This run uses the ASAP7 PDK with modified .lib files. The gates' delay, capacitance and power values were changed, so the results differ from those of the original ASAP7. The other PDK files (.lef, .gds, wire RC) are unchanged.

**config.mk**
```make
export PLATFORM = asap7
export DESIGN_NAME = fsm_table_engine_flat
export DESIGN_NICKNAME = d
export VERILOG_FILES = /design/src/rtl/fsm_table_engine_if.sv /design/src/rtl/fsm_table_engine.sv /design/src/flat_wrapper.sv
export SDC_FILE = /design/constraint.sdc
export NUM_CORES = 1
export LEC_CHECK = 0
export BC_NLDM_LIB_FILES = /design/modified/asap7sc7p5t_AO_RVT_FF_nldm_211120.lib /design/modified/asap7sc7p5t_INVBUF_RVT_FF_nldm_220122.lib /design/modified/asap7sc7p5t_OA_RVT_FF_nldm_211120.lib /design/modified/asap7sc7p5t_SIMPLE_RVT_FF_nldm_211120.lib /design/modified/asap7sc7p5t_SEQ_RVT_FF_nldm_220123.lib
export BUFFER_PORTS_ARGS = -buffer_cell BUFx2_ASAP7_75t_R
export CAP_MARGIN = 20
export CORE_ASPECT_RATIO = 0.7
export CORE_UTILIZATION = 30
export CORNER = BC
export CTS_BUF_LIST = BUFx8_ASAP7_75t_R
export CTS_CLUSTER_DIAMETER = 15
export DETAILED_ROUTE_END_ITERATION = 12
export GPL_TIMING_DRIVEN = 0
export HOLD_SLACK_MARGIN = 5.0
export PLACE_DENSITY = 0.57
export SYNTH_ARGS = -nofsm -noshare
export SYNTH_HDL_FRONTEND = slang
export SYNTH_SLANG_ARGS = --single-unit
```
**constraint.sdc**
```tcl
# times in ps, capacitances in fF
create_clock -name clk -period 1700 [get_ports clk]
set_clock_uncertainty 20 [all_clocks]
set_input_delay 340 -clock clk [delete_from_list [all_inputs] [get_ports clk]]
set_output_delay 340 -clock clk [all_outputs]
set_load 5 [all_outputs]
```
**src/rtl/fsm_table_engine_if.sv**
```systemverilog
// Bundle of run/condition/configuration inputs and status outputs for fsm_table_engine.
// The master modport drives stimulus and configuration; the slave modport is the engine.
interface fsm_table_engine_if #(
    parameter int SW = 4,
    parameter int NI = 2,
    parameter int NO = 9,
    parameter int CW = 16
);
    logic              run;
    logic [NI-1:0]     x;
    logic              cfg_we;
    logic [SW+NI-1:0]  cfg_addr;
    logic [SW+NO-1:0]  cfg_data;
    logic              err_clr;
    logic [NO-1:0]     q;
    logic [SW-1:0]     state;
    logic              err;
    logic [CW-1:0]     steps;

    modport master (
        output run, x, cfg_we, cfg_addr, cfg_data, err_clr,
        input  q, state, err, steps
    );

    modport slave (
        input  run, x, cfg_we, cfg_addr, cfg_data, err_clr,
        output q, state, err, steps
    );
endinterface

```
**src/rtl/fsm_table_engine.sv**
```systemverilog
// Table-driven Mealy automaton: next state and outputs come from a writable table
// indexed by {state, x}, with sticky invalid-entry flag and saturating step counter.
module fsm_table_engine #(
    parameter int SW      = 4,
    parameter int NI      = 2,
    parameter int NO      = 9,
    parameter int OUT_REG = 0,
    parameter int CW      = 16
) (
    input  logic               clk,
    input  logic               res,
    fsm_table_engine_if.slave  bus
);
    localparam int AW    = SW + NI;
    localparam int DEPTH = 1 << AW;
    localparam int EW    = SW + NO;

    logic [EW-1:0]    mem [DEPTH];
    logic [DEPTH-1:0] vld_q;

    logic [SW-1:0] state_q, state_d;
    logic          err_q, err_d;
    logic [CW-1:0] steps_q, steps_d;
    logic [NO-1:0] q_d;

    logic [AW-1:0] idx;
    logic [EW-1:0] ent;
    logic          hit;

    assign idx = {state_q, bus.x};
    assign ent = mem[idx];
    assign hit = vld_q[idx];

    // Entry data is never reset; a write coinciding with reset is dropped.
    always_ff @(posedge clk) begin
        if (bus.cfg_we && !res) begin
            mem[bus.cfg_addr] <= bus.cfg_data;
        end
    end

    always_ff @(posedge clk or posedge res) begin
        if (res) begin
            vld_q <= '0;
        end else if (bus.cfg_we) begin
            vld_q[bus.cfg_addr] <= 1'b1;
        end
    end

    // Lookup sees the pre-write table, so a same-cycle write takes effect next cycle.
    always_comb begin
        state_d = state_q;
        err_d   = err_q;
        steps_d = steps_q;
        q_d     = '0;
        if (bus.err_clr) begin
            err_d = 1'b0;
        end
        if (bus.run) begin
            if (hit) begin
                state_d = ent[EW-1:NO];
                q_d     = ent[NO-1:0];
                if (steps_q != {CW{1'b1}}) begin
                    steps_d = steps_q + CW'(1);
                end
            end else begin
                state_d = '0;
                err_d   = 1'b1;
            end
        end
    end

    always_ff @(posedge clk or posedge res) begin
        if (res) begin
            state_q <= '0;
            err_q   <= 1'b0;
            steps_q <= '0;
        end else begin
            state_q <= state_d;
            err_q   <= err_d;
            steps_q <= steps_d;
        end
    end

    generate
        if (OUT_REG != 0) begin : g_qreg
            logic [NO-1:0] q_q;
            always_ff @(posedge clk or posedge res) begin
                if (res) begin
                    q_q <= '0;
                end else begin
                    q_q <= q_d;
                end
            end
            assign bus.q = q_q;
        end else begin : g_qcomb
            assign bus.q = q_d;
        end
    endgenerate

    assign bus.state = state_q;
    assign bus.err   = err_q;
    assign bus.steps = steps_q;
endmodule

```
**src/flat_wrapper.sv**
```systemverilog
// flat-port wrapper written by rule: the top's interface ports become plain ports
module fsm_table_engine_flat 
#(
    parameter int SW      = 4,
    parameter int NI      = 2,
    parameter int NO      = 9,
    parameter int OUT_REG = 0,
    parameter int CW      = 16
)
  (clk, res, bus_run, bus_x, bus_cfg_we, bus_cfg_addr, bus_cfg_data, bus_err_clr, bus_q, bus_state, bus_err, bus_steps);
  fsm_table_engine_if #(.SW(SW), .NI(NI), .NO(NO), .CW(CW)) bus_i ();
  input  logic clk;
  input  logic res;
  input wire logic [$bits(bus_i.run)-1:0] bus_run;
  input wire logic [$bits(bus_i.x)-1:0] bus_x;
  input wire logic [$bits(bus_i.cfg_we)-1:0] bus_cfg_we;
  input wire logic [$bits(bus_i.cfg_addr)-1:0] bus_cfg_addr;
  input wire logic [$bits(bus_i.cfg_data)-1:0] bus_cfg_data;
  input wire logic [$bits(bus_i.err_clr)-1:0] bus_err_clr;
  output wire logic [$bits(bus_i.q)-1:0] bus_q;
  output wire logic [$bits(bus_i.state)-1:0] bus_state;
  output wire logic [$bits(bus_i.err)-1:0] bus_err;
  output wire logic [$bits(bus_i.steps)-1:0] bus_steps;
  assign bus_i.run = bus_run;
  assign bus_i.x = bus_x;
  assign bus_i.cfg_we = bus_cfg_we;
  assign bus_i.cfg_addr = bus_cfg_addr;
  assign bus_i.cfg_data = bus_cfg_data;
  assign bus_i.err_clr = bus_err_clr;
  assign bus_q = bus_i.q;
  assign bus_state = bus_i.state;
  assign bus_err = bus_i.err;
  assign bus_steps = bus_i.steps;
  fsm_table_engine #(.SW(SW), .NI(NI), .NO(NO), .OUT_REG(OUT_REG), .CW(CW)) u_core (.clk(clk), .res(res), .bus(bus_i));
endmodule
```
**asap7_excerpts/config.mk**
```make
# From asap7/config.mk (excerpt)
# A value set with ?= is a default, which the design's own settings replace.
export DONT_USE_CELLS          = *x1p*_ASAP7* *xp*_ASAP7*
export DONT_USE_CELLS          += SDF* ICG*
export PLACE_DENSITY ?= 0.60
export MIN_ROUTING_LAYER       ?= M2
export MIN_CLK_ROUTING_LAYER   ?= M4
export MAX_ROUTING_LAYER       ?= M7
```
**asap7_excerpts/tech.lef**
```lef
# From asap7/lef/asap7_tech_1x_201209.lef (excerpt)
LAYER M2
  TYPE ROUTING ;
  DIRECTION HORIZONTAL ;
  WIDTH 0.018 ;
  PITCH 0.045 0.036 ;
END M2
LAYER M3
  TYPE ROUTING ;
  DIRECTION VERTICAL ;
  PITCH 0.036 ;
  WIDTH 0.018 ;
END M3
LAYER M4
  TYPE ROUTING ;
  DIRECTION HORIZONTAL ;
  PITCH 0.048 ;
  WIDTH 0.024 ;
END M4
LAYER M5
  TYPE ROUTING ;
  DIRECTION VERTICAL ;
  PITCH 0.048 ;
  WIDTH 0.024 ;
END M5
LAYER M6
  TYPE ROUTING ;
  DIRECTION HORIZONTAL ;
  PITCH 0.064 ;
  WIDTH 0.032 ;
END M6
LAYER M7
  TYPE ROUTING ;
  DIRECTION VERTICAL ;
  PITCH 0.064 ;
  WIDTH 0.032 ;
  TYPE ROUTING ;
  DIRECTION VERTICAL ;
END M7
# From asap7/lef/asap7sc7p5t_28_R_1x_220121a.lef (excerpt)
SITE asap7sc7p5t
  CLASS CORE ;
  SIZE 0.054 BY 0.270 ;
END asap7sc7p5t
```
**asap7_excerpts/setRC.tcl**
```tcl
# From asap7/setRC.tcl (excerpt)
# Resistance in kohm and capacitance in fF, per um of wire. Final timing uses extracted values instead.
set_layer_rc -layer M2 -resistance 4.62311E-02 -capacitance 1.84542E-01
set_layer_rc -layer M3 -resistance 3.63251E-02 -capacitance 1.53955E-01
set_layer_rc -layer M4 -resistance 2.03083E-02 -capacitance 1.89434E-01
set_layer_rc -layer M5 -resistance 1.93005E-02 -capacitance 1.71593E-01
set_layer_rc -layer M6 -resistance 1.18619E-02 -capacitance 1.76146E-01
set_layer_rc -layer M7 -resistance 1.25311E-02 -capacitance 1.47030E-01
set_wire_rc -signal -resistance 3.23151E-02 -capacitance 1.73323E-01
set_wire_rc -clock -resistance 5.13971E-02 -capacitance 1.44549E-01
```
**asap7_excerpts/modified/cells.lib**
```liberty
/* modified .lib: these are not the original PDK's values */
/* Excerpt of the modified library that the flow read. It holds, for a selection of cell families,
   the type with the most instances after synthesis (run 1). It also covers part of the worst setup
   path after synthesis (run 1). Some of that path's arcs have their delay table, with only the
   index points near the path's slews and loads. Further tables are examples, with their first few
   index points only. Units and nominal conditions, the same in each file, are given once.
   Everything else is left out. */
/* /design/modified/asap7sc7p5t_AO_RVT_FF_nldm_211120.lib (modified) */
library (asap7sc7p5t_AO_RVT_FF_nldm_211120) {
  delay_model : table_lookup;
  capacitive_load_unit (1,ff);
  leakage_power_unit : "1pW";
  time_unit : "1ps";
  voltage_unit : "1V";
  nom_voltage : 0.77;
  lu_table_template (delay_template_7x7_x1) {
    variable_1 : input_net_transition;
    variable_2 : total_output_net_capacitance;
  }
  power_lut_template (power_template_7x7_x1) {
    variable_1 : input_transition_time;
    variable_2 : total_output_net_capacitance;
  }
  cell (AO21x1_ASAP7_75t_R) {
    area : 0.08748;
    leakage_power () {
      value : 83.6554;
    }
    pin (Y) {
      direction : output;
      function : "(A1 * A2) + (B)";
      timing () {
        related_pin : "A1";
        timing_sense : positive_unate;
        timing_type : combinational;
        cell_rise (delay_template_7x7_x1) {
          index_1 ("5, 10");
          index_2 ("0.72, 1.44, 2.88");
          values ( \
            "12.9208, 15.3044, 19.5738", \
            "13.8408, 16.2283, 20.492" \
          );
        }
      }
      internal_power () {
        related_pin : "B";
        when : "(!A1 * !A2)";
        rise_power (power_template_7x7_x1) {
          index_1 ("5, 10, 20");
          index_2 ("0.72, 1.44");
          values ( \
            "0.125809, 0.131727", \
            "0.119768, 0.124638", \
            "0.116231, 0.120646" \
          );
        }
      }
    }
    pin (A1) {
      direction : input;
      capacitance : 0.465006;
    }
    pin (A2) {
      direction : input;
      capacitance : 0.47563;
    }
    pin (B) {
      direction : input;
      capacitance : 0.475847;
    }
  }
}
/* /design/modified/asap7sc7p5t_INVBUF_RVT_FF_nldm_220122.lib (modified) */
library (asap7sc7p5t_INVBUF_RVT_FF_nldm_211120) {
  lu_table_template (delay_template_7x7_x1) {
    variable_1 : input_net_transition;
    variable_2 : total_output_net_capacitance;
  }
  cell (BUFx2_ASAP7_75t_R) {
    area : 0.0729;
    leakage_power () {
      value : 131.338;
    }
    pin (Y) {
      direction : output;
      function : "A";
    }
    pin (A) {
      direction : input;
      capacitance : 0.467404;
    }
  }
  cell (BUFx4f_ASAP7_75t_R) {
    area : 0.11664;
    pin (Y) {
      direction : output;
      function : "A";
      timing () {
        related_pin : "A";
        timing_sense : positive_unate;
        timing_type : combinational;
        cell_fall (delay_template_7x7_x1) {
          index_1 ("5, 10");
          index_2 ("2.88, 5.76, 11.52");
          values ( \
            "22.177, 25.9607, 32.4908", \
            "25.0942, 28.8872, 35.4051" \
          );
        }
      }
    }
    pin (A) {
      direction : input;
      capacitance : 0.88286;
    }
  }
  cell (BUFx6f_ASAP7_75t_R) {
    area : 0.1458;
    pin (Y) {
      direction : output;
      function : "A";
      timing () {
        related_pin : "A";
        timing_sense : positive_unate;
        timing_type : combinational;
        cell_fall (delay_template_7x7_x1) {
          index_1 ("5, 10, 20");
          index_2 ("2.88, 5.76, 11.52");
          values ( \
            "20.1754, 22.9969, 27.7383", \
            "23.1216, 25.9225, 30.6989", \
            "28.4422, 31.2865, 35.9754" \
          );
        }
      }
    }
    pin (A) {
      direction : input;
      capacitance : 1.07986;
    }
  }
  cell (INVx1_ASAP7_75t_R) {
    area : 0.04374;
    leakage_power () {
      value : 41.7487;
    }
    pin (Y) {
      direction : output;
      function : "!A";
      timing () {
        related_pin : "A";
        timing_sense : negative_unate;
        timing_type : combinational;
        cell_rise (delay_template_7x7_x1) {
          index_1 ("5, 10");
          index_2 ("0.72, 1.44, 2.88");
          values ( \
            "6.38359, 8.81087, 13.5639", \
            "8.20021, 10.8778, 15.6094" \
          );
        }
      }
    }
    pin (A) {
      direction : input;
      capacitance : 0.560647;
    }
  }
}
/* /design/modified/asap7sc7p5t_OA_RVT_FF_nldm_211120.lib (modified) */
library (asap7sc7p5t_OA_RVT_FF_nldm_211120) {
  lu_table_template (delay_template_7x7_x1) {
    variable_1 : input_net_transition;
    variable_2 : total_output_net_capacitance;
  }
  cell (OA211x2_ASAP7_75t_R) {
    area : 0.11664;
    leakage_power () {
      value : 113.166;
    }
    pin (Y) {
      direction : output;
      function : "(A1 * B * C) + (A2 * B * C)";
    }
    pin (A1) {
      direction : input;
      capacitance : 0.514108;
    }
    pin (A2) {
      direction : input;
      capacitance : 0.541898;
    }
    pin (B) {
      direction : input;
      capacitance : 0.415166;
    }
    pin (C) {
      direction : input;
      capacitance : 0.424898;
    }
  }
  cell (OA21x2_ASAP7_75t_R) {
    area : 0.10206;
    pin (Y) {
      direction : output;
      function : "(A1 * B) + (A2 * B)";
      timing () {
        related_pin : "A2";
        timing_sense : positive_unate;
        timing_type : combinational;
        cell_fall (delay_template_7x7_x1) {
          index_1 ("10, 20");
          index_2 ("2.88, 5.76, 11.52");
          values ( \
            "36.885, 44.2184, 57.1133", \
            "42.2458, 49.5625, 62.4121" \
          );
        }
      }
    }
    pin (A1) {
      direction : input;
      capacitance : 0.587439;
    }
    pin (A2) {
      direction : input;
      capacitance : 0.616065;
    }
    pin (B) {
      direction : input;
      capacitance : 0.604505;
    }
  }
}
/* /design/modified/asap7sc7p5t_SIMPLE_RVT_FF_nldm_211120.lib (modified) */
library (asap7sc7p5t_SIMPLE_RVT_FF_nldm_250407) {
  lu_table_template (delay_template_7x7) {
    variable_1 : input_net_transition;
    variable_2 : total_output_net_capacitance;
  }
  power_lut_template (power_template_7x7) {
    variable_1 : input_transition_time;
    variable_2 : total_output_net_capacitance;
  }
  cell (AND2x2_ASAP7_75t_R) {
    area : 0.08748;
    cell_leakage_power : 91.3895;
    leakage_power () {
      value : 91.3895;
    }
    pin (Y) {
      direction : output;
      function : "(A * B)";
    }
    pin (A) {
      direction : input;
      capacitance : 0.41849;
    }
    pin (B) {
      direction : input;
      capacitance : 0.426988;
    }
  }
  cell (AND2x4_ASAP7_75t_R) {
    area : 0.1458;
    pin (Y) {
      direction : output;
      function : "(A * B)";
      timing () {
        related_pin : "B";
        timing_sense : positive_unate;
        timing_type : combinational;
        cell_fall (delay_template_7x7) {
          index_1 ("10, 20");
          index_2 ("2.88, 5.76");
          values ( \
            "25.9017, 29.7152", \
            "31.2787, 35.0918" \
          );
        }
      }
    }
    pin (A) {
      direction : input;
      capacitance : 0.834935;
    }
    pin (B) {
      direction : input;
      capacitance : 0.804602;
    }
  }
  cell (NAND2x1_ASAP7_75t_R) {
    area : 0.08748;
    cell_leakage_power : 123.409;
    leakage_power () {
      value : 123.409;
    }
    pin (Y) {
      direction : output;
      function : "(!A) + (!B)";
      timing () {
        related_pin : "A";
        timing_sense : negative_unate;
        timing_type : combinational;
        cell_rise (delay_template_7x7) {
          index_1 ("5, 10, 20");
          index_2 ("0.72, 1.44, 2.88");
          values ( \
            "10.3916, 13.0746, 18.2901", \
            "12.5879, 15.287, 20.5379", \
            "16.4744, 19.6858, 25.1438" \
          );
        }
      }
    }
    pin (A) {
      direction : input;
      capacitance : 1.00345;
    }
    pin (B) {
      direction : input;
      capacitance : 1.00491;
    }
  }
  cell (NOR2x1_ASAP7_75t_R) {
    area : 0.08748;
    cell_leakage_power : 83.0299;
    leakage_power () {
      value : 83.0299;
    }
    pin (Y) {
      direction : output;
      function : "(!A * !B)";
      timing () {
        related_pin : "A";
        timing_sense : negative_unate;
        timing_type : combinational;
        cell_rise (delay_template_7x7) {
          index_1 ("5, 10");
          index_2 ("0.72, 1.44, 2.88");
          values ( \
            "12.5619, 16.0593, 22.8999", \
            "14.8183, 18.4274, 25.3021" \
          );
        }
      }
      internal_power () {
        related_pin : "B";
        rise_power (power_template_7x7) {
          index_1 ("5, 10, 20");
          index_2 ("0.72, 1.44, 2.88");
          values ( \
            "0.70516, 0.721456, 0.734563", \
            "0.687042, 0.700556, 0.718366", \
            "0.68384, 0.690697, 0.702055" \
          );
        }
      }
    }
    pin (A) {
      direction : input;
      capacitance : 1.03497;
    }
    pin (B) {
      direction : input;
      capacitance : 1.04898;
    }
  }
  cell (OR3x1_ASAP7_75t_R) {
    area : 0.08748;
    cell_leakage_power : 97.561;
    leakage_power () {
      value : 97.561;
    }
    pin (Y) {
      direction : output;
      function : "(A) + (B) + (C)";
    }
    pin (A) {
      direction : input;
      capacitance : 0.483734;
    }
    pin (B) {
      direction : input;
      capacitance : 0.453758;
    }
    pin (C) {
      direction : input;
      capacitance : 0.478238;
    }
  }
  cell (OR4x1_ASAP7_75t_R) {
    area : 0.10206;
    pin (Y) {
      direction : output;
      function : "(A) + (B) + (C) + (D)";
      timing () {
        related_pin : "B";
        timing_sense : positive_unate;
        timing_type : combinational;
        cell_fall (delay_template_7x7) {
          index_1 ("10, 20, 40");
          index_2 ("0.72, 1.44, 2.88");
          values ( \
            "25.4264, 28.3881, 33.2302", \
            "27.631, 30.5853, 35.4296", \
            "31.5964, 34.6657, 39.5833" \
          );
        }
      }
    }
    pin (A) {
      direction : input;
      capacitance : 0.486128;
    }
    pin (B) {
      direction : input;
      capacitance : 0.454097;
    }
    pin (C) {
      direction : input;
      capacitance : 0.453127;
    }
    pin (D) {
      direction : input;
      capacitance : 0.466528;
    }
  }
  cell (TIEHIx1_ASAP7_75t_R) {
    area : 0.04374;
    cell_leakage_power : 1.19349;
    leakage_power () {
      value : 1.19349;
    }
    pin (H) {
      direction : output;
      function : "1";
    }
  }
  cell (XNOR2x1_ASAP7_75t_R) {
    area : 0.17496;
    cell_leakage_power : 178.434;
    leakage_power () {
      value : 178.434;
    }
    pin (Y) {
      direction : output;
      function : "(A * B) + (!A * !B)";
      timing () {
        related_pin : "A";
        timing_sense : non_unate;
        timing_type : combinational;
        cell_rise (delay_template_7x7) {
          index_1 ("5, 10, 20");
          index_2 ("0.72, 1.44");
          values ( \
            "12.0838, 15.3127", \
            "14.6399, 17.8079", \
            "18.6759, 22.6032" \
          );
        }
      }
    }
    pin (A) {
      direction : input;
      capacitance : 1.2441;
    }
    pin (B) {
      direction : input;
      capacitance : 1.25744;
    }
  }
}
/* /design/modified/asap7sc7p5t_SEQ_RVT_FF_nldm_220123.lib (modified) */
library (asap7sc7p5t_SEQ_RVT_FF_nldm_220123) {
  lu_table_template (delay_template_7x7) {
    variable_1 : input_net_transition;
    variable_2 : total_output_net_capacitance;
  }
  power_lut_template (passive_power_template_7x1) {
    variable_1 : input_transition_time;
  }
  cell (DFFHQNx1_ASAP7_75t_R) {
    area : 0.2916;
    leakage_power () {
      value : 149.191;
    }
    pin (QN) {
      direction : output;
      function : "IQN";
      timing () {
        related_pin : "CLK";
        timing_sense : non_unate;
        timing_type : rising_edge;
        cell_rise (delay_template_7x7) {
          index_1 ("5, 10");
          index_2 ("0.72, 1.44, 2.88");
          values ( \
            "40.1683, 44.1326, 50.6142", \
            "42.0401, 45.957, 52.4459" \
          );
        }
      }
    }
    pin (CLK) {
      direction : input;
      capacitance : 0.412388;
      internal_power () {
        when : "(!D * !QN)";
        fall_power (passive_power_template_7x1) {
          index_1 ("5, 10, 20");
          values ( \
            "0.992716, 0.984703, 0.977571" \
          );
        }
      }
    }
    pin (D) {
      direction : input;
      capacitance : 0.490866;
    }
    ff (IQN,IQNN) {
      clocked_on : "CLK";
      next_state : "!D";
    }
  }
}
```
(results with the modified .lib)
# Use of the excerpt's cells after synthesis (run 1)
# lib_cell n total_area_um2
set synth_cells_by_type {}
lappend synth_cells_by_type {AO21x1 986 86.255}
lappend synth_cells_by_type {DFFHQNx1 832 242.611}
lappend synth_cells_by_type {NOR2x1 822 71.909}
lappend synth_cells_by_type {NAND2x1 402 35.167}
lappend synth_cells_by_type {BUFx2 385 28.066}
lappend synth_cells_by_type {INVx1 376 16.446}
lappend synth_cells_by_type {OA211x2 372 43.390}
lappend synth_cells_by_type {OR3x1 146 12.772}
lappend synth_cells_by_type {AND2x2 90 7.873}
lappend synth_cells_by_type {OA21x2 72 7.348}
lappend synth_cells_by_type {OR4x1 16 1.633}
lappend synth_cells_by_type {BUFx6f 14 2.041}
lappend synth_cells_by_type {BUFx4f 10 1.166}
lappend synth_cells_by_type {XNOR2x1 6 1.050}
lappend synth_cells_by_type {AND2x4 1 0.146}
lappend synth_cells_by_type {TIEHIx1 1 0.044}
lappend synth_cells_by_type {{other types (23)} 410 66.922}
lappend synth_cells_by_type {total 4941 624.840}

# Slew, load and delay along the worst setup path after synthesis (run 1)
# No wires, ideal clock.
dict set report synth_launch {
  path_type {input to output}
  input_arrival_ps 340.0
}
# lib_cell pins edges input_slew_ps load_cap_fF cell_delay_ps t_out_ps
set synth_path_arcs {}
lappend synth_path_arcs {BUFx4f A->Y fall->fall 0.0 4.70 21.6 361.6}
lappend synth_path_arcs {BUFx6f A->Y fall->fall 15.8 6.60 29.7 391.4}
lappend synth_path_arcs {AND2x4 B->Y fall->fall 15.9 4.30 31.0 422.4}
lappend synth_path_arcs {OA211x2 B->Y fall->fall 16.3 0.45 48.3 470.7}
lappend synth_path_arcs {OR4x1 B->Y fall->fall 15.6 0.45 25.5 496.2}
lappend synth_path_arcs {AND4x1 B->Y fall->fall 8.7 1.04 22.5 518.8}
lappend synth_path_arcs {OA21x2 A2->Y fall->fall 13.5 4.32 42.4 561.2}
lappend synth_path_arcs {BUFx3 A->Y fall->fall 26.9 4.69 37.8 599.0}
lappend synth_path_arcs {OA211x2 C->Y fall->fall 20.1 5.00 68.2 667.2}
dict set report synth_path_end {
  arrival_ps 667.2
  required_ps 1340.0
  path_slack_ps 672.8
}

(results with the modified .lib)
==> impl_results.md, run 1 <==
* DRT Wirelength at between 20 and 25 mm
* Max_slew headroom at 0.5172
* Final Hold Viols at 0
* Initial Util at 0.3012
* RePlAce Congestion at about 0.66
* Power share of the combinational group at 0.254
* GRT Residual Overflow at 0
* Final instance area at 670.4 um2
* Critical R2R Launch: u_core.bus.state[0]$_DFFE_PP0P_
* Crit end category: output port
* Die Y-Extent at 40.18 um
* Sw frac at 0.2438
* Crit-path max FO at 10
* Hold slack at between 20 and 30 ps
* Seq/Total Area, Yosys at 0.4398
* Inserted Diodes at 0
* Ys flop type: DFFHQNx1
* CTS tree: built
* Status: finished clean
* Syn Inst Count at between 4,000 and 5,000
* Hold depth at 1
* Avg WL per Cell at slightly above 4 um
* Max-Cap Viols at 0
* Slew Limit Fails at 0
* CTS H-Tree Depth at 3
* R2R depth at 9
* Largest net degree at the start of global routing at 40
* Clk root buf: BUFx8
* Share of cells above drive strength 1 at 0.2371
* Max Freq at a little over 800 MHz
* Fraction of registers with async set/reset at 0.09269
* Post-DP HPWL at ~17 mm
* Gr usage total at 0.1196
* CTS max path bufs at 3
* Switching Power at 0.6853 mW
* Worst hold path class: register to register
* VDD IR max at ~0.96 mV
* # IOs at 56
* Pwr per Cell Area at about 4200 nW/um2
* CTS sink count at between 900 and 1,000
* First-pass GRT wire length at 30.85 mm
* Die area at 2272 um2
* Post-CTS Resized at 0
* Number of global-route vias before repair at between 30,000 and 40,000
* P&R area growth vs syn at 7.287%
* WP data required at between 1000 and 1500 ps
* Clock transition at path regs at roughly 20 ps
* Clock share of power at 0.244
* Crit path DAT at 861 ps
* Post-DR vias/cell at 8.698
* Fill count at between 9,000 and 10,000
* First-iteration detailed-routing DRC count at 1,230
* Setup-failing EPs final at 0
* # hold bufs at CTS at 0
* Worst Tran Pin Value at 154.5 ps
* Worst Setup Path Type: input pin to output port
* RSZ-0062 raised after global routing: false
* Synth cell types at 39
* Startpoint Class: input pin
* Final Cycle Share at 0.7184
* Synth warn at 1
* NumNets Final at around 5,200
* Sequential share of power at 0.502
* Overall power at around 2.8 mW
* Synthesis-stage register bit count at between 900 and 1,000
* DR DRC count at 0
* Post-route minimum period at between 1000 and 1500 ps
* Post-synthesis instance area at about 620 um2
* P_int at 2.125 mW
* Die X at between 50 and 60 um
* Avg Cell Area, Syn at approximately 0.13 um2
* Dpl cells at 5,492
* Flop2flop setup slack at around 1200 ps
* RR Endpoint: u_core.bus.state[0]$_DFFE_PP0P_
* DR vias at slightly below 50,000
* Antenna violation net count after detailed routing at 0
* Cell Area, Placed at about 640 um2
* Min-Delay Endpoint: u_core.vld_q[26]$_DFFE_PP0P_
* Clock Latency Late Sink at 146 ps
* Drt pass-1 iters at 4
* Port Buffers at 40
* Leakage at 521.8 nW
* Post-CTS Setup Bufs at 0
* Core Area at around 2100 um2
* Min-delay src: u_core.vld_q[26]$_DFFE_PP0P_
* Num CTS Buffers at between 100 and 150
* Setup TNS at 0 ps
* Number of cell rows at 141
* Layout Cells excl Fill at about 5,700
-- power by group through the flow --
stage / combinational, mW / clock [mW] / sequential [mW]
2_1_floorplan: 0.537 / 0 / 1.44
3_3_place_gp: 0.690 / 0 / 1.45
3_5_place_dp: 0.693 / 0 / 1.45
4_1_cts: 0.695 / 0.685 / 1.41
5_1_grt: 0.725 / 0.714 / 1.42
6_report: 0.714 / 0.687 / 1.41
-- cell usage in the layout, fill, tap and decap left out, types with 16 or more instances in the layout --
| cell | synthesis | final |
|---|---|---|
| AO21x1 | 986 | 986 |
| NOR2x1 | 822 | 822 |
| NAND2x1 | 402 | 402 |
| INVx1 | 376 | 415 |
| OA211x2 | 372 | 372 |
| BUFx8 | 0 | 129 |
| DFFASRHQNx1 | 85 | 85 |
| TIEHIx1 | 1 | 85 |
| OR3x1 | 146 | 146 |
| BUFx3 | 40 | 40 |
| OR5x1 | 17 | 17 |
| AND3x1 | 81 | 81 |
| OA21x2 | 72 | 72 |
| DFFHQNx1 | 832 | 832 |
| BUFx2 | 385 | 425 |
| OR2x2 | 45 | 45 |
| OR4x1 | 16 | 16 |
| OAI21x1 | 83 | 83 |
| AND2x2 | 90 | 90 |
-- state kept, by name, summed over array words and instances, names as in the netlist --
signal	flops
u_core.bus.state	4
u_core.bus.err	1
u_core.bus.steps	16
u_core.vld_q	64
u_core.mem	832
-- worst max-delay path by stage --
stage | start | end | slack, ps | cells past startpoint
final | bus_x[1] | bus_q[2] | 479 | 12
after CTS | bus_x[1] | bus_q[0] | 500 | 11
after floorplan | bus_x[1] | bus_q[1] | 673 | 9
after detailed placement | bus_x[1] | bus_q[0] | 499 | 11
after global placement | bus_x[0] | bus_q[0] | 499 | 12
after global routing | bus_x[0] | bus_q[4] | 481 | 12
-- Yosys cell counts, types with 2 or more instances --
| cell | count | share of area |
|---|---|---|
| AOI211x1 | 4 | 0.0011 |
| OR5x1 | 17 | 0.0032 |
| OR4x1 | 16 | 0.0026 |
| NAND2x2 | 4 | 0.00093 |
| BUFx6f | 14 | 0.0033 |
| BUFx3 | 40 | 0.0056 |
| AO222x2 | 2 | 0.00056 |
| NAND2x1 | 402 | 0.056 |
| AO21x1 | 986 | 0.14 |
| AND2x2 | 90 | 0.013 |
| OR3x1 | 146 | 0.020 |
| BUFx4f | 10 | 0.0019 |
| NOR2x1 | 822 | 0.12 |
| AO33x2 | 3 | 0.00070 |
| AO32x1 | 6 | 0.0011 |
| XNOR2x1 | 6 | 0.0017 |
| OAI21x1 | 83 | 0.015 |
| DFFHQNx1 | 832 | 0.39 |
| OA211x2 | 372 | 0.069 |
| XNOR2x2 | 6 | 0.0015 |
| OA21x2 | 72 | 0.012 |
| BUFx2 | 385 | 0.045 |
| BUFx12f | 6 | 0.0025 |
| OR2x2 | 45 | 0.0063 |
| INVx1 | 376 | 0.026 |
| DFFASRHQNx1 | 85 | 0.052 |
| AND3x1 | 81 | 0.011 |
| AOI21x1 | 11 | 0.0021 |
| AND4x1 | 9 | 0.0015 |
-- logic make-up (layout without fill, tap and decap cells) --
| kind of cell | count (synthesis) | count (layout) | synth area share |
|---|---|---|---|
| buffers and inverters | 833 | 1064 | 0.08477 |
| AND/OR/NAND/NOR | 1635 | 1635 | 0.2309 |
| AO/OA/AOI/OAI | 1543 | 1543 | 0.2412 |
| flip-flops | 917 | 917 | 0.4398 |
| XOR/XNOR | 12 | 12 | 0.003220 |
| other | 1 | 85 | 0.00007000 |
-- critical path: stages --
cell and delay (ps):
BUFx4f 22, BUFx6f 35, BUFx3 47, BUFx2 71, BUFx2 82, BUFx2 69
AO21x1 26, AOI21x1 19, OR3x1 19, AO21x1 13, AND3x1 40, BUFx2 44
-- per-layer routing --
| metal | track usage | routed length [um] | share of wire |
|---|---|---|---|
| M2 | 0.2826 | 8922 | 0.38 |
| M3 | 0.1952 | 9165 | 0.39 |
| M4 | 0.09264 | 4686 | 0.20 |
| M5 | 0.01883 | 561 | 0.024 |
| M6 | 0.01042 | 226 | 0.0096 |
| M7 | 0 | 0 | 0 |
-- cell type report --
type | instances | area, um2 | share of cell area
buffer | 455 | 36.35 | 0.05422
inverter | 378 | 16.64 | 0.02482
clock buffer | 129 | 22.57 | 0.03367
tap | 425 | 12.39 | 0.01849
multi-input combinational | 3190 | 297.0 | 0.4430
clock inverter | 60 | 3.324 | 0.004959
tie | 85 | 3.718 | 0.005546
sequential | 917 | 274.8 | 0.4100
timing repair buffer | 42 | 3.558 | 0.005307
-- stage by stage --
stage | utilization | setup WS (ps)
finish | 0.3232 | 478.8
global route | 0.3232 | 481.2
CTS | 0.3232 | 499.5
detailed placement | 0.3107 | 499.3
global placement | 0.3104 | 498.9
floorplan | - | 672.8
Note: power is estimated with default switching activity, not from simulation.
==> run 2: changes to the inputs <==
Settings changed: PLACE_DENSITY 0.57 to 0.59.
Clock period 1700 ps to 985 ps, I/O delays scaled along.
(results with the modified .lib)
==> impl_results.md, run 2 (synthesis results as in run 1) <==
* Crit end category: output port
* Post-route minimum period at about 930 ps
* GRT Residual Overflow at 0 (unchanged)
* RR Endpoint: u_core.bus.state[1]$_DFFE_PP0P_
* Most flops, register: u_core.mem
* Clock Latency Late Sink at 144 ps (-2 ps)
* Max-Cap Viols at 0 (unchanged)
* Status: finished clean
* R2R depth at 9 (unchanged)
* Power share of the combinational group at 0.254 (about the same)
* Sequential share of power at 0.503 (about the same)
* Post-DR vias/cell at 8.806 (+1.2%)
* WP depth at 11 (-1)
* Switching Power at 1.180 mW (+72%)
* DRT Wirelength at 23.37 mm (-0.81%)
* Num CTS Buffers at 105 (-0.94%)
* Die X at 56.55 um (unchanged)
* Hold depth at 1 (unchanged)
* CTS H-Tree Depth at 3 (unchanged)
* Max Freq at ~1100 MHz
* Crit path max-delay family: buffers and inverters
* P_int at 3.661 mW (+72%)
* Worst hold path class: register to register
* Crit-path max FO at 10 (unchanged)
* Die Y-Extent at 40.18 um (unchanged)
* Post-CTS Resized at 0 (unchanged)
* CTS tree: built
* Crit path DAT at 711 ps (-150 ps)
* CTS sink count at 917 (unchanged)
* Final Cycle Share at 0.9423
* Hold slack at 27.66 ps (-0.2003 ps)
* Min-Delay Endpoint: u_core.vld_q[38]$_DFFE_PP0P_
* Post-CTS Setup Bufs at 0 (unchanged)
* First-pass GRT wire length at 30.61 mm (-0.77%)
* Core Area at 2074 um2 (unchanged)
* Crit-path max cell delay at 87 ps (+5 ps)
* Clock transition at path regs at 21 ps (about the same)
* Number of cell rows at 141 (unchanged)
* Commonest non-fill, non-tap cells in the layout: AO21x1, DFFHQNx1, NOR2x1
* Clock share of power at 0.243 (about the same)
* Share of cells above drive strength 1 at 0.2371 (about the same)
* NumNets Final at 5,200 (-0.019%)
* Slew Limit Fails at 0 (unchanged)
* # IOs at 56 (unchanged)
* Max_slew headroom at 0.5186 (+0.001429)
* Die area at 2272 um2 (unchanged)
* Worst Tran Pin Value at 154.0 ps (-0.4572 ps)
* VDD IR max at 1.888 mV (+97%)
* CP most frequent cell: BUFx2
* First-iteration detailed-routing DRC count at 1,289 (+4.8%)
* Drt pass-1 iters at 7 (+3)
* DR vias at 50,019 (+1.2%)
* Post-DP HPWL at 17.16 mm (-1.1%)
* Overall power at 4.842 mW (+72%)
* CP bufs+invs at 6 (-1)
* Commonest non-fill, non-tap cell in the layout: AO21x1
* Leakage at 521.6 nW (about the same)
* RePlAce Congestion at 0.6667 (+0.65%)
* Flip-flop count of the largest register after layout at 832 (unchanged)
* # hold bufs at CTS at 0 (unchanged)
* Final Hold Viols at 0 (unchanged)
* Inserted Diodes at 0 (unchanged)
* Setup TNS at 0 ps (unchanged)
* Min-delay src: u_core.vld_q[38]$_DFFE_PP0P_
* Initial Util at 0.3012 (unchanged)
* Sw frac at 0.2437 (about the same)
* Cell Chain, Critical Path: BUFx4f -> BUFx6f -> BUFx3 -> BUFx2 -> BUFx2 -> OA211x2 -> OAI21x1 -> AO21x1 -> AO21x1 -> OA211x2 -> BUFx2
* Number of global-route vias before repair at 39,899 (+0.21%)
* DR DRC count at 0 (unchanged)
* Avg WL per Cell at 4.115 um (-0.79%)
* Flop2flop setup slack at 439 ps (-723 ps)
* Setup-failing EPs final at 0 (unchanged)
* Worst Setup Path Type: input pin to output port
* P&R area growth vs syn at 7.231% (about the same)
* Clk root buf: BUFx8
* Largest net degree at the start of global routing at 40 (unchanged)
* Antenna violation net count after detailed routing at 0 (unchanged)
* Gr usage total at 0.1183 (-0.001249)
* Port Buffers at 40 (unchanged)
* Crit-path slowest cell: OA211x2
* WP data required at 768 ps (-572 ps)
* Pwr per Cell Area at 7226 nW/um2 (+72%)
* CTS max path bufs at 3 (unchanged)
* Startpoint Class: input pin
* Critical R2R Launch: u_core.bus.state[0]$_DFFE_PP0P_
* RSZ-0062 raised after global routing: false
## run 2: cell types whose count changed in the layout (fill, tap and decap cells not counted)
cell | previous run | this run
BUFx8 | 129 | 128
CKINVDCx6p67 | 1 | 0
INVx1 | 415 | 414
INVx2 | 13 | 12
INVx3 | 8 | 7
INVx4 | 0 | 4
## run 2: worst max path at each step
stage | start | to
after global routing | bus_x[0] | bus_q[8]
final | bus_x[1] | bus_q[0]
after floorplan | bus_x[1] | bus_q[1]
after global placement | bus_x[0] | bus_q[8]
after detailed placement | bus_x[0] | bus_q[8]
after CTS | bus_x[0] | bus_q[8]
## run 2: layer usage
| metal | vias to the layer above | share of wire | wire length [um] | GRT usage |
|---|---|---|---|---|
| M7 | - | 0 | 0 | 0 |
| M1 | 16723 | - | - | - |
| M5 | 76 | 0.021 | 488 | 0.01646 |
| M3 | 4841 | 0.40 | 9297 | 0.1969 |
| M2 | 27866 | 0.37 | 8746 | 0.2820 |
| M6 | 0 | 0.011 | 250 | 0.009807 |
| M4 | 513 | 0.20 | 4588 | 0.08658 |
## run 2: worst register-to-register path, stage delays in order, from the launching register on
cell and delay (ps):
DFFASRHQNx1 65, BUFx2 65, AND2x4 60, BUFx2 74, OA211x2 93, OR4x1 37
OA21x2 38, AO32x1 30, OA211x2 44, AO21x1 18
## run 2: per-stage QoR
step           cell area, um2  utilization  worst slack (ps)  std cells
2_1_floorplan           628.5            -             243.8       5025
6_report                670.0       0.3230             56.80       5680
4_1_cts                 670.0       0.3230             74.29       5680
5_1_grt                 670.0       0.3230             52.35       5680
3_5_place_dp            644.5       0.3107             74.34       5492
3_3_place_gp            643.8       0.3104             72.74       5490
## run 2: area by class of cell
cell class              count  area (um2)
plain buffers             455       36.35
clock buffers             128       22.39
clock inverters            60       3.149
fillers                  9542        1404
inverters                 378       16.64
multi-input cells        3190       297.0
flip-flops and latches    917       274.8
well taps                 425       12.39
tie cells                  85       3.718
repair buffers             42       3.558
## run 2: power by group through the flow
stage | combinational [mW] | clock, mW | sequential, mW
finish | 1.23 | 1.18 | 2.43
detailed placement | 1.19 | 0 | 2.50
floorplan | 0.926 | 0 | 2.49
global route | 1.25 | 1.22 | 2.44
global placement | 1.19 | 0 | 2.51
CTS | 1.20 | 1.17 | 2.43
==> run 3: changes to the inputs <==
Settings changed: CORE_MARGIN from default to 2.
(results with the modified .lib)
==> impl_results.md, run 3 (synthesis results as in run 1) <==
* P&R area growth vs syn at 7.453%
* Die X at 58.55 um (+3.5%)
* Flip-flop count of the largest register after layout at 832 (unchanged)
* Crit path DAT at 746 ps (+35 ps)
* WP data required at 768 ps (about the same)
* Cell Area, Placed at 644.4 um2 (about the same)
* Clock Latency Late Sink at 142 ps (-2 ps)
* First-pass GRT wire length at 30.63 mm (about the same)
* Setup TNS at 0 ps (unchanged)
* Crit-path max FO at 10 (unchanged)
* Commonest non-fill, non-tap cells in the layout: AO21x1, DFFHQNx1, NOR2x1
* Power share of the combinational group at 0.251 (-0.003)
* Share of cells above drive strength 1 at 0.2391 (+0.002011)
* RePlAce Congestion at 0.6828 (+2.4%)
* VDD IR max at 1.928 mV (+2.1%)
* Clock share of power at 0.252 (+0.009)
* RSZ-0062 raised after global routing: false
* Max-Cap Viols at 0 (unchanged)
* Largest net degree at the start of global routing at 41 (+2.5%)
* NumNets Final at 5,202 (+0.038%)
* Drt pass-1 iters at 6 (-1)
* Clock transition at path regs at 19 ps (-2 ps)
* GRT Residual Overflow at 0 (unchanged)
* # IOs at 56 (unchanged)
* Most flops, register: u_core.mem
* DP Worst Slack at 51.03 ps (-23.31 ps)
* Gr usage total at 0.1079 (-0.01039)
* CTS H-Tree Depth at 3 (unchanged)
* Worst Tran Pin Value at 165.0 ps (+10.99 ps)
* Final instance area at 671.4 um2 (+0.21%)
* Post-CTS Resized at 0 (unchanged)
* Clk root buf: BUFx8
* Post-CTS Setup Bufs at 0 (unchanged)
* Final Hold Viols at 0 (unchanged)
* Slew Limit Fails at 0 (unchanged)
* # hold bufs at CTS at 0 (unchanged)
* Sequential share of power at 0.497 (-0.006)
* DRT Wirelength at 23.34 mm (-0.14%)
* CTS tree: built
* Max Freq at 1038 MHz (-3.6%)
* DR vias at 49,860 (-0.32%)
* Max_slew headroom at 0.4843 (-0.03434)
* Setup ws final at 21.86 ps (-34.94 ps)
* Antenna violation net count after detailed routing at 0 (unchanged)
* Post-route minimum period at 963.1 ps (+34.94 ps)
* Initial Util at 0.3034 (+0.002152)
* Leakage at 523.6 nW (+0.39%)
* Die area at 2470 um2 (+8.7%)
* Final Cycle Share at 0.9778 (+0.03547)
* Post-DR vias/cell at 8.774 (-0.37%)
* Number of cell rows at 140 (-0.71%)
* Min-delay src: u_core.vld_q[32]$_DFFE_PP0P_
* Post-DP HPWL at 17.18 mm (about the same)
* Number of global-route vias before repair at 40,017 (+0.30%)
* Startpoint Class: input pin
* Setup-failing EPs final at 0 (unchanged)
* Fill count at 9,532 (-0.10%)
* CTS max path bufs at 3 (unchanged)
* Fin util at 0.3260 (+0.002980)
* Avg WL per Cell at 4.107 um (-0.19%)
* CTS sink count at 917 (unchanged)
* Critical R2R Launch: u_core.bus.state[0]$_DFFE_PP0P_
* Commonest non-fill, non-tap cell in the layout: AO21x1
* Crit path from: bus_x[1]
* DR DRC count at 0 (unchanged)
* Port Buffers at 40 (unchanged)
* Inserted Diodes at 0 (unchanged)
* Worst hold path class: register to register
* Die Y-Extent at 42.18 um (+5.0%)
* P_int at 3.708 mW (+1.3%)
* Worst Setup Path Type: input pin to output port
* Crit end category: output port
* Switching Power at 1.186 mW (+0.50%)
* Core Area at 2060 um2 (-0.71%)
* First-iteration detailed-routing DRC count at 1,485 (+15%)
* Num CTS Buffers at 107 (+1.9%)
* Status: finished clean
* Sw frac at 0.2423 (-0.001436)
* Pwr per Cell Area at 7290 nW/um2 (+0.89%)
==> run 3: cell count changes in the layout (fill, tap and decap cells not counted), sizes merged <==
cell,before,now
BUF,625,634
INV,438,435
==> run 3: final cells by class <==
class,instances,area [um2],share of cell area
repair buffers,42,3.558,0.005299
inverters,378,16.64,0.02478
well taps,422,12.31,0.01833
multi-input cells,3190,297.0,0.4423
clock buffers,137,23.97,0.03570
tie cells,85,3.718,0.005537
plain buffers,455,36.35,0.05414
flip-flops and latches,917,274.8,0.4093
clock inverters,57,3.047,0.004539
==> run 3: through the flow <==
stage          std cells  hold WS [ps]  total power, mW
2_1_floorplan       5025         25.74            3.416
3_3_place_gp        5487         27.22            3.698
3_5_place_dp        5489         27.58            3.699
4_1_cts             5683         28.04            4.856
5_1_grt             5683         29.03            4.967
6_report            5683         27.54            4.895
==> run 3: path summary, 6_finish.rpt <==
path                       slack, ps  depth (start not counted)                          endpoint
max in group asynchronous        737                          4      u_core.vld_q[58]$_DFFE_PP0P_
max reg2reg                      439                          9   u_core.bus.state[0]$_DFFE_PP0P_
min reg2reg                       28                          1      u_core.vld_q[32]$_DFFE_PP0P_
min                               28                          1      u_core.vld_q[32]$_DFFE_PP0P_
max                               22                         11                          bus_q[3]
min in group asynchronous         55                          2  u_core.bus.steps[14]$_DFFE_PP0P_
==> run 3: per-layer routing <==
metal | wire [um] | up-vias | global-route usage | part of all wire
M3 | 9093 | 4761 | 0.1748 | 0.39
M7 | 16 | - | 0.0005106 | 0.00069
M2 | 8741 | 27657 | 0.2564 | 0.37
M4 | 4516 | 597 | 0.08123 | 0.19
M5 | 683 | 106 | 0.02076 | 0.029
M6 | 287 | 6 | 0.007400 | 0.012
M1 | - | 16733 | - | -
==> run 3: critical path, stage by stage <==
cell     delay, ps
BUFx4f          22
BUFx6f          36
BUFx3           47
BUFx2           67
BUFx2           84
OA211x2         89
OAI21x1         36
AO21x1          24
AO21x1          23
OA211x2         44
BUFx2           39
==> run 3: power groups by stage <==
stage	clock network (mW)	logic, mW	registers [mW]
floorplan	0	0.926	2.49
CTS	1.22	1.20	2.43
global placement	0	1.19	2.51
detailed placement	0	1.19	2.51
finish	1.23	1.23	2.43
global route	1.28	1.25	2.44
